$ cat src/rtl/mux_stim_sequencer.sv
// mux_stim_sequencer
//   Drives stimulus into a 2:1 mux under test. It holds two operand registers
//   and toggles the mux select 0 -> 1 for a programmable number of repetitions,
//   with each select phase held for a programmable number of cycles.
//
//   Optional feature macro: SEQ_CHECK_EN. When it is defined, the block adds a
//   mux_in feedback port and a sticky err flag. err records any cycle in which
//   the mux output does not match the operand that is currently selected.
//
// Ports
//   clk, rst       clock; asynchronous active-high reset
//   load           capture a_in/b_in (honoured only in IDLE)
//   a_in, b_in     operands to capture
//   start          begin a sequence (honoured only in IDLE)
//   reps           sel 0->1 repetitions, sampled at start
//   hold           cycles per sel phase, sampled at start (0 behaves as 1)
//   a_out, b_out   registered operands feeding the mux
//   sel_out        registered mux select (1 only in SEL1)
//   busy           high outside IDLE
//   done           one-cycle pulse in DONE
//   mux_in, err    (SEQ_CHECK_EN) mux output feedback, sticky mismatch flag
module mux_stim_sequencer #(
  parameter int WIDTH = 8
) (
  input  logic             clk,
  input  logic             rst,
  input  logic             load,
  input  logic [WIDTH-1:0] a_in,
  input  logic [WIDTH-1:0] b_in,
  input  logic             start,
  input  logic [3:0]       reps,
  input  logic [3:0]       hold,
`ifdef SEQ_CHECK_EN
  input  logic [WIDTH-1:0] mux_in,
  output logic             err,
`endif
  output logic [WIDTH-1:0] a_out,
  output logic [WIDTH-1:0] b_out,
  output logic             sel_out,
  output logic             busy,
  output logic             done
);

  typedef enum logic [1:0] {IDLE, SEL0, SEL1, DONE} state_t;

  state_t           state_q, state_d;
  logic [WIDTH-1:0] a_q, a_d, b_q, b_d;
  logic [3:0]       reps_q, reps_d;   // remaining repetitions
  logic [3:0]       hold_q, hold_d;   // phase length, already clamped to >= 1
  logic [3:0]       phase_q, phase_d; // cycles spent in the current phase
  logic             sel_q, sel_d;
  logic             phase_end;

  // The phase counter starts at 0 on entry, so a phase ends on count hold-1.
  assign phase_end = (phase_q == hold_q - 4'd1);

  always_comb begin
    state_d = state_q;
    a_d     = a_q;
    b_d     = b_q;
    reps_d  = reps_q;
    hold_d  = hold_q;
    phase_d = phase_q;
    unique case (state_q)
      IDLE: begin
        if (load) begin
          a_d = a_in;
          b_d = b_in;
        end
        if (start) begin
          reps_d  = reps;
          hold_d  = (hold == 4'd0) ? 4'd1 : hold;
          phase_d = 4'd0;
          state_d = (reps != 4'd0) ? SEL0 : DONE;
        end
      end
      SEL0: begin
        if (phase_end) begin
          phase_d = 4'd0;
          state_d = SEL1;
        end else begin
          phase_d = phase_q + 4'd1;
        end
      end
      SEL1: begin
        if (phase_end) begin
          phase_d = 4'd0;
          reps_d  = reps_q - 4'd1;
          state_d = (reps_q == 4'd1) ? DONE : SEL0;
        end else begin
          phase_d = phase_q + 4'd1;
        end
      end
      DONE: begin
        reps_d  = 4'd0;
        hold_d  = 4'd0;
        phase_d = 4'd0;
        state_d = IDLE;
      end
      default: state_d = IDLE;
    endcase
    // Select is registered from the next state so it lines up with SEL1 exactly.
    sel_d = (state_d == SEL1);
  end

  always_ff @(posedge clk or posedge rst) begin
    if (rst) begin
      state_q <= IDLE;
      a_q     <= '0;
      b_q     <= '0;
      reps_q  <= '0;
      hold_q  <= '0;
      phase_q <= '0;
      sel_q   <= 1'b0;
    end else begin
      state_q <= state_d;
      a_q     <= a_d;
      b_q     <= b_d;
      reps_q  <= reps_d;
      hold_q  <= hold_d;
      phase_q <= phase_d;
      sel_q   <= sel_d;
    end
  end

  assign a_out   = a_q;
  assign b_out   = b_q;
  assign sel_out = sel_q;
  assign busy    = (state_q != IDLE);
  assign done    = (state_q == DONE);

`ifdef SEQ_CHECK_EN
  logic err_q, err_d;

  // A start clears the flag. Otherwise any mismatch in an active phase sets it
  // and it stays set.
  always_comb begin
    err_d = err_q;
    if (state_q == IDLE && start)
      err_d = 1'b0;
    else if ((state_q == SEL0 && mux_in != a_q) ||
             (state_q == SEL1 && mux_in != b_q))
      err_d = 1'b1;
  end

  always_ff @(posedge clk or posedge rst) begin
    if (rst) err_q <= 1'b0;
    else     err_q <= err_d;
  end

  assign err = err_q;
`endif

endmodule

$ cat config.mk
export PLATFORM = asap7
export DESIGN_NAME = mux_stim_sequencer
export DESIGN_NICKNAME = d
export VERILOG_FILES = /design/src/rtl/mux_stim_sequencer.sv
export SDC_FILE = /design/constraint.sdc
export NUM_CORES = 1
export LEC_CHECK = 0
export BUFFER_PORTS_ARGS = -buffer_cell BUFx4_ASAP7_75t_R
export CORE_MARGIN = 1
export CORE_UTILIZATION = 59
export CORNER = TC
export DETAILED_ROUTE_END_ITERATION = 6
export HOLD_SLACK_MARGIN = 5.0
export PLACE_DENSITY = 0.94
export SYNTH_ARGS = -nofsm -noshare
export SYNTH_HDL_FRONTEND = slang
export SYNTH_SLANG_ARGS = --single-unit
$ cat constraint.sdc
# times in ps, capacitances in fF
create_clock -name clk -period 730 [get_ports clk]
set_input_delay 109.5 -clock clk [delete_from_list [all_inputs] [get_ports clk]]
set_output_delay 109.5 -clock clk [all_outputs]
set_load 5 [all_outputs]
==> impl_metrics.json, run 1 <==
{
  "status": "finished clean",
  "die_h_um": 8.80,
  "drc": 0,
  "power_frac_seq_pct": 28.8,
  "wirelength_um": 519,
  "clockBufferDepth": 2,
  "synth_ff_type": "DFFASRHQNx1",
  "grt_pass1_vias": 1910,
  "dpl-instance-area_um2": 33.9,
  "fin_ws_ps": 379,
  "fin_tns_setup_ps": 0,
  "crit_type": "register to output port",
  "syn_area_per_cell_um2": 0.143,
  "dieArea_um2": 77.4,
  "hold_violations": 0,
  "endpoint_kind": "output port",
  "htree_levels": 2,
  "synth_cell_types": 33,
  "async_flop_share_pct": 100,
  "grt_pass1_wl_um": 854,
  "critPathRequiredTime_ps": 621,
  "cts_hold_buf": 0,
  "post-cts-setup-buffers": 0,
  "fin_util_pct": 79.3,
  "rows": 24,
  "clk_latency_ps": 52,
  "leakagePower_nw": 23.5,
  "yosys_warnings": 1,
  "final_cell_mix": "BUFx4 (46), INVx1 (34), DFFASRHQNx1 (31), TIEHIx1 (31), AO21x1 (23)",
  "syn2layout_area_growth_pct": 27.2,
  "swShare_pct": 43.0,
  "period_needed_ps": 351,
  "hold_class": "register to register",
  "core-area_um2": 43.7,
  "tightestPinTransition_ps": 256,
  "fin_skew_ps": 5.11,
  "cap_violations": 0,
  "ant_nets": 0,
  "n_fill_cell": 202,
  "drt-initial-drc-count": 37,
  "via_count": 2004,
  "rsz0062_at_grt": "false",
  "antenna_cells": 0,
  "arrival_ps": 242,
  "combPwrFrac_pct": 61.7,
  "pre_cts_slack_ps": 426,
  "seq_area_frac_synth_pct": 43.1,
  "dpl.hpwl_um": 409,
  "power.internal_mw": 0.214,
  "fin_crit_sh_pct": 48.1,
  "report.final.slew_viol_count": 0,
  "worst_hold_slack_ps": 68.4,
  "cts_resized": 0,
  "drive_gt1_share_pct": 38.3,
  "multi_input_area_um2": 13.0,
  "power_frac_clock_pct": 9.5,
  "post_drt_wl_per_cell_um": 1.65,
  "slew_headroom_pct": 20.1,
  "gp_congestion": 0.531,
  "synthCells": 191,
  "cts_tree": "done",
  "cts_buffers": 5,
  "first_pass_iters": 3,
  "netlist_area_um2": 27.3,
  "p_per_area_mw_per_mm2": 10800,
  "hold_start": "phase_q[0]",
  "nNetsFinal": 293,
  "via_per_inst": 6.38,
  "fp.dieW_um": 8.80,
  "cp_max_fo": 17,
  "design_area_um2": 34.7,
  "grt.total_usage_pct": 8.76,
  "netSwitchingPower_mw": 0.161,
  "path_clk_slew_ps": 31,
  "final_common_cell": "BUFx4",
  "overflow": 0,
  "clkSinkCount": 31,
  "setup_violations": 0,
  "ir_worst_vdd_mv": 2.42,
  "synth-seq-cells": 31,
  "start_util_pct": 62.3,
  "grt_max_degree": 32,
  "clockRootBuffer": "BUFx2",
  "critPathLaunch": "state_q[1]",
  "r2r_start": "state_q[1]",
  "regArea_um2": 11.8,
  "num_io_pins": 47,
  "max_freq_ghz": 2.85,
  "start_kind": "register",
  "io_buffers": 46
}
[synthesized netlist by cell type (3+ instances only)]
library cell  count  area [µm²]
INVx1            34        1.49
DFFASRHQNx1      31        11.8
AO21x1           23        2.01
OA21x2           19        1.94
AND2x2            9       0.787
AND3x1            7       0.612
AOI21x1           6       0.700
BUFx2             6       0.437
AO22x1            5       0.656
AO32x1            5       0.583
AO211x2           4       0.933
NOR2x1            4       0.350
OR4x1             4       0.408
AND4x1            3       0.306
NAND2x1           3       0.262
XOR2x2            3       0.481
[sequential cells by signal (all words and copies together), names as in the netlist]
register  flops
state_q       2
sel_out       1
a_out         8
phase_q       4
hold_q        4
b_out         8
reps_q        4
[routing by layer]
layer,vias to the layer above,wire [µm],global-route usage [%]
M1,759,-,-
M2,1052,159,17.3
M3,154,280,18.7
M4,39,47,2.90
M5,0,31,3.70
M6,0,0,0
M7,-,0,0
[power groups by stage]
stage | logic [mW] | registers, mW | clock network, mW
2_1_floorplan | 0.199 | 0.100 | 0
3_3_place_gp | 0.227 | 0.109 | 0
3_5_place_dp | 0.231 | 0.110 | 0
4_1_cts | 0.231 | 0.108 | 0.0356
5_1_grt | 0.240 | 0.110 | 0.0370
6_report | 0.231 | 0.108 | 0.0355
[kinds of logic (layout without fill, tap and decap cells)]
group	after synthesis	count (layout)	share of synthesized area, %
other	1	31	0.160
AND/OR/NAND/NOR	36	36	12.9
AO/OA/AOI/OAI	70	70	30.1
flip-flops	31	31	43.1
buffers and inverters	45	90	8.88
XOR/XNOR	8	8	4.87
[worst max-delay path, stage by stage (launching register included)]
cell and delay, ps:
DFFASRHQNx1 115, NOR2x1 32, BUFx4 40
[metrics by stage]
step                cells  total power [mW]
finish                314             0.375
floorplan             221             0.299
global route          314             0.387
detailed placement    306             0.341
global placement      306             0.336
CTS                   314             0.375
[final cells by class]
class,count,area share [%]
sequential,31,33.9
tie,31,3.91
tap,48,4.04
clock inverter,1,0.210
multi-input combinational,114,37.6
clock buffer,7,2.14
timing repair buffer,46,13.5
inverter,36,4.63
[final timing paths]
| kind | to | slack, ps | cells after the start |
|---|---|---|---|
| max | done | 379 | 2 |
| min | phase_q[0] | 68 | 1 |
| max reg2reg | b_out[1] | 414 | 4 |
| min reg2reg | phase_q[0] | 68 | 1 |
| max in group asynchronous | reps_q[2] | 559 | 2 |
| min in group asynchronous | phase_q[2] | 124 | 2 |
Power figures use the tool's default switching activity.
==> run 2, diff against run 1 <==
CORE_UTILIZATION = 50   (was 59)
PLACE_DENSITY = 0.86   (was 0.94)
clock period = 300 ps   (was 730 ps; I/O delays follow)
==> run 2 against run 1 <==
Effect of this change: via count decreased by 0.85%; power increased by 140%; clock-buffer cell count unchanged; register-to-register slack got worse by 370 ps; die area increased by 14%; worst hold slack got worse by 49 ps; critical path type is now register to register; largest power group unchanged.
==> impl_metrics.json, run 2 (synthesis results as in run 1) <==
{
  "nNetsFinal": 297,
  "cts_tree": "done",
  "clockRootBuffer": "BUFx2",
  "wl_m3_um": 245,
  "first_pass_iters": 3,
  "grt_max_degree": 32,
  "dieArea_um2": 88.1,
  "final_common_cell": "BUFx4",
  "post-cts-setup-buffers": 0,
  "leakagePower_nw": 23.9,
  "grt.total_usage_pct": 7.27,
  "core-area_um2": 53.5,
  "slowest_delay_ps": 80,
  "via_count": 1987,
  "status": "finished clean",
  "critPathRequiredTime_ps": 334,
  "period_needed_ps": 260,
  "drt-initial-drc-count": 46,
  "die_h_um": 9.38,
  "num_io_pins": 47,
  "gp_congestion": 0.544,
  "max_freq_ghz": 3.84,
  "start_kind": "register",
  "cap_violations": 0,
  "clk_latency_ps": 50,
  "rsz0062_at_grt": "false",
  "antenna_cells": 0,
  "wirelength_um": 488,
  "syn2layout_area_growth_pct": 28.8,
  "path_clk_slew_ps": 29,
  "clockBufferDepth": 2,
  "setup_violations": 0,
  "rows": 27,
  "slew_headroom_pct": 62.6,
  "post_drt_wl_per_cell_um": 1.51,
  "cp_max_fo": 8,
  "cp_slowest_cell": "DFFASRHQNx1",
  "arrival_ps": 294,
  "hold_class": "input port to register",
  "regArea_um2": 11.8,
  "cts_hold_buf": 0,
  "p_per_area_mw_per_mm2": 26000,
  "fp.dieW_um": 9.38,
  "clkSinkCount": 31,
  "drc": 0,
  "n_fill_cell": 271,
  "io_buffers": 46,
  "fin_skew_ps": 4.29,
  "drive_gt1_share_pct": 39.0,
  "fin_util_pct": 65.6,
  "endpoint_kind": "register",
  "start_util_pct": 50.9,
  "tightestPinTransition_ps": 120,
  "crit_path_cell_trace": "INVx2 > AND4x1 > OA31x2 > AND3x1 > OA211x2",
  "fin_crit_sh_pct": 86.8,
  "hold_violations": 0,
  "overflow": 0,
  "dpl.hpwl_um": 386,
  "dr_wl_m4_um": 39,
  "htree_levels": 2,
  "grt_pass1_vias": 1944,
  "cts_resized": 0,
  "fin_tns_setup_ps": 0,
  "ant_nets": 0,
  "ir_worst_vdd_mv": 5.87,
  "cts_buffers": 5,
  "report.final.slew_viol_count": 0,
  "wl_m2_um": 165,
  "multi_input_area_um2": 13.0,
  "crit_type": "register to register",
  "via_per_inst": 6.15,
  "final_cell_mix": "BUFx4 (46), INVx1 (34), DFFASRHQNx1 (31), TIEHIx1 (31), AO21x1 (23)",
  "grt_pass1_wl_um": 825
}
## run 2: cell types whose count changed in the layout (fill, tap and decap cells not counted)
cell   before  now
BUFx3       0    4
INVx3       1    0
## run 2: layout make-up
cell class	count	share of cell area, %
Multi-Input combinational cell	114	37.2
Sequential cell	31	33.5
Timing Repair Buffer	50	14.4
Inverter	36	4.57
Tap cell	54	4.48
Tie cell	31	3.86
Clock buffer	7	2.12
## run 2: critical path, delay by kind of cell (launching register included)
family,cells,cell delay [ps]
simple gates,2,67
buf+inv,1,22
flops,1,80
compound gates,2,74
## run 2: metal layers
| layer | track usage, % | share of wire [%] | vias up |
|---|---|---|---|
| M7 | 0 | 0 | - |
| M6 | 0 | 0 | 0 |
| M5 | 3.55 | 7.4 | 0 |
| M4 | 2.47 | 8.0 | 44 |
| M3 | 15.1 | 50 | 123 |
| M2 | 14.4 | 34 | 1055 |
| M1 | - | - | 765 |
## run 2: where the power goes
part	internal (mW)	total, mW	switching, mW
logic	0.278	0.579	0.301
clock network	0.0420	0.0824	0.0405
registers	0.206	0.252	0.0464
total	0.526	0.914	0.388
## run 2: metrics by stage
step | worst slack [ps] | hold WS [ps] | area [µm²] | instances | power, mW
after floorplan | 52.9 | 55.7 | 28.6 | 221 | 0.728
after global placement | 46.6 | 69.2 | 34.4 | 316 | 0.828
after detailed placement | 43.8 | 70.8 | 34.4 | 316 | 0.835
after CTS | 39.6 | 18.4 | 35.1 | 323 | 0.915
after global routing | 30.7 | 14.5 | 35.1 | 323 | 0.945
final | 39.6 | 19.6 | 35.1 | 323 | 0.914
## run 2: worst paths after layout
path	to	slack, ps	start	cells past startpoint
worst min-delay path	a_out[5]	20	a_in[5]	2
min in group asynchronous	a_out[3]	30	rst	3
worst max-delay path	state_q[1]	40	phase_q[0]	5
worst min register to register	phase_q[0]	68	phase_q[0]	1
worst max register to register	state_q[1]	40	phase_q[0]	5
max in group asynchronous	a_out[0]	239	rst	3
==> run 3, diff against run 2 <==
BUFFER_PORTS_ARGS = default   (was -buffer_cell BUFx4_ASAP7_75t_R)
CORE_UTILIZATION = 56   (was 50)
DONT_BUFFER_PORTS = 1   (was default)
PLACE_DENSITY = 0.85   (was 0.86)
==> run 3 against run 2 <==
Effect of this change: clock power up 3.6%; sequential power shrank 2%; worst hold slack lost 11 ps; cell area fell by 9.5%; largest power group unchanged; clock-buffer cell count did not move; setup slack got worse by 1.2 ps; register-to-register slack about the same; via count fell by 7.1%; critical path depth unchanged.
==> impl_metrics.json, run 3 (synthesis results as in run 1) <==
{
  "period_needed_ps": 262,
  "p_per_area_mw_per_mm2": 26800,
  "hold_violations": 0,
  "slew_headroom_pct": 63.8,
  "clockRootBuffer": "BUFx2",
  "cts_resized": 0,
  "via_count": 1846,
  "arrival_ps": 296,
  "via_per_inst": 6.30,
  "dpl.hpwl_um": 364,
  "grt_pass1_wl_um": 744,
  "rows": 25,
  "post_drt_wl_per_cell_um": 1.59,
  "crit_path_cell_trace": "INVx1 > AND4x1 > OA31x2 > AND3x1 > OA211x2",
  "wirelength_um": 466,
  "fin_util_pct": 68.2,
  "rsz0062_at_grt": "false",
  "start_util_pct": 58.4,
  "cts_tree": "done",
  "fp.dieW_um": 8.98,
  "start_kind": "register",
  "fin_crit_sh_pct": 87.2,
  "grt_pass1_vias": 1787,
  "top_usage_layer": "M3",
  "clkSinkCount": 31,
  "final_cell_mix": "INVx1 (34), DFFASRHQNx1 (31), TIEHIx1 (31)",
  "ir_worst_vdd_mv": 6.64,
  "final_common_cell": "INVx1",
  "report.final.slew_viol_count": 0,
  "fin_skew_ps": 4.35,
  "setup_violations": 0,
  "m2_usage_pct": 14.3,
  "n_fill_cell": 253,
  "cts_buffers": 5,
  "core-area_um2": 46.7,
  "htree_levels": 2,
  "grt_max_degree": 20,
  "overflow": 0,
  "slowest_delay_ps": 79,
  "drc": 0,
  "antenna_cells": 0,
  "drt-initial-drc-count": 42,
  "cp_slowest_cell": "DFFASRHQNx1",
  "gp_congestion": 0.529,
  "endpoint_kind": "register",
  "ant_nets": 0,
  "crit_type": "register to register",
  "dieArea_um2": 80.6,
  "drive_gt1_share_pct": 32.5,
  "grt_util_m3_pct": 15.0,
  "worst_hold_slack_ps": 8.79,
  "leakagePower_nw": 19.6,
  "clk_latency_ps": 51,
  "fin_tns_setup_ps": 0,
  "num_io_pins": 47,
  "critPathRequiredTime_ps": 335,
  "clockBufferDepth": 2,
  "hold_class": "input port to register",
  "grt.total_usage_pct": 7.42,
  "pre_cts_slack_ps": 44.5,
  "syn2layout_area_growth_pct": 16.6,
  "first_pass_iters": 3,
  "cp_max_fo": 8,
  "status": "finished clean",
  "die_h_um": 8.98,
  "max_freq_ghz": 3.82,
  "io_buffers": 0,
  "nNetsFinal": 270,
  "use_m4_pct": 2.78,
  "path_clk_slew_ps": 30,
  "tightestPinTransition_ps": 116,
  "fin_ws_ps": 38.5,
  "cap_violations": 0
}
run 3: cell types whose count changed in the layout (fill, tap and decap cells not counted), sizes merged:
cell / delta
BUF: -27
INV: +1
run 3: power breakdown:
part	leakage (nW)	total, mW	internal, mW	switching [mW]
Combinational	13.2	0.519	0.225	0.294
Sequential	5.46	0.248	0.206	0.0418
Clock	0.964	0.0854	0.0432	0.0422
Total	19.6	0.852	0.474	0.378
run 3: layout make-up:
cell class	instances	area, µm²	share of cell area [%]
inverter	36	1.60	5.04
tap	50	1.46	4.59
clock inverter	1	0.0729	0.229
multi-input combinational	114	13.0	41.0
tie	31	1.36	4.26
sequential	31	11.8	37.0
clock buffer	7	0.744	2.34
timing repair buffer	23	1.76	5.55
run 3: worst max-delay path: cells and delay by family (launching register included):
| kind | cells | cell delay, ps |
|---|---|---|
| buffers and inverters | 1 | 24 |
| AOI/OAI and AO/OA | 2 | 74 |
| and+or+nand+nor | 2 | 68 |
| DFF | 1 | 79 |
run 3: final timing paths:
path	startpoint	end	slack (ps)	cells past startpoint
setup / recovery	hold_q[1]	state_q[1]	38	5
hold / removal	load	a_out[5]	9	2
setup reg to reg	hold_q[1]	state_q[1]	38	5
hold reg to reg	phase_q[0]	phase_q[0]	68	1
max in group asynchronous	rst	reps_q[1]	202	3
min in group asynchronous	rst	b_out[7]	13	2
run 3: through the flow:
stage          cell area [µm²]  total power, mW  cells
3_5_place_dp              29.7            0.766    268
3_3_place_gp              29.7            0.760    268
4_1_cts                   31.8            0.853    293
2_1_floorplan             28.6            0.728    221
5_1_grt                   31.8            0.880    293
6_report                  31.8            0.852    293
run 3: timing repair:
action | in CTS | in global routing
hold buffers | 17 | 0
setup buffers | 0 | 0
endpoints found under the hold margin | 28 | 0
run 3: routing by layer:
layer,vias to the layer above,wire (µm)
M7,-,0
M6,0,0
M5,0,47
M4,44,36
M3,105,226
M2,985,156
M1,712,-
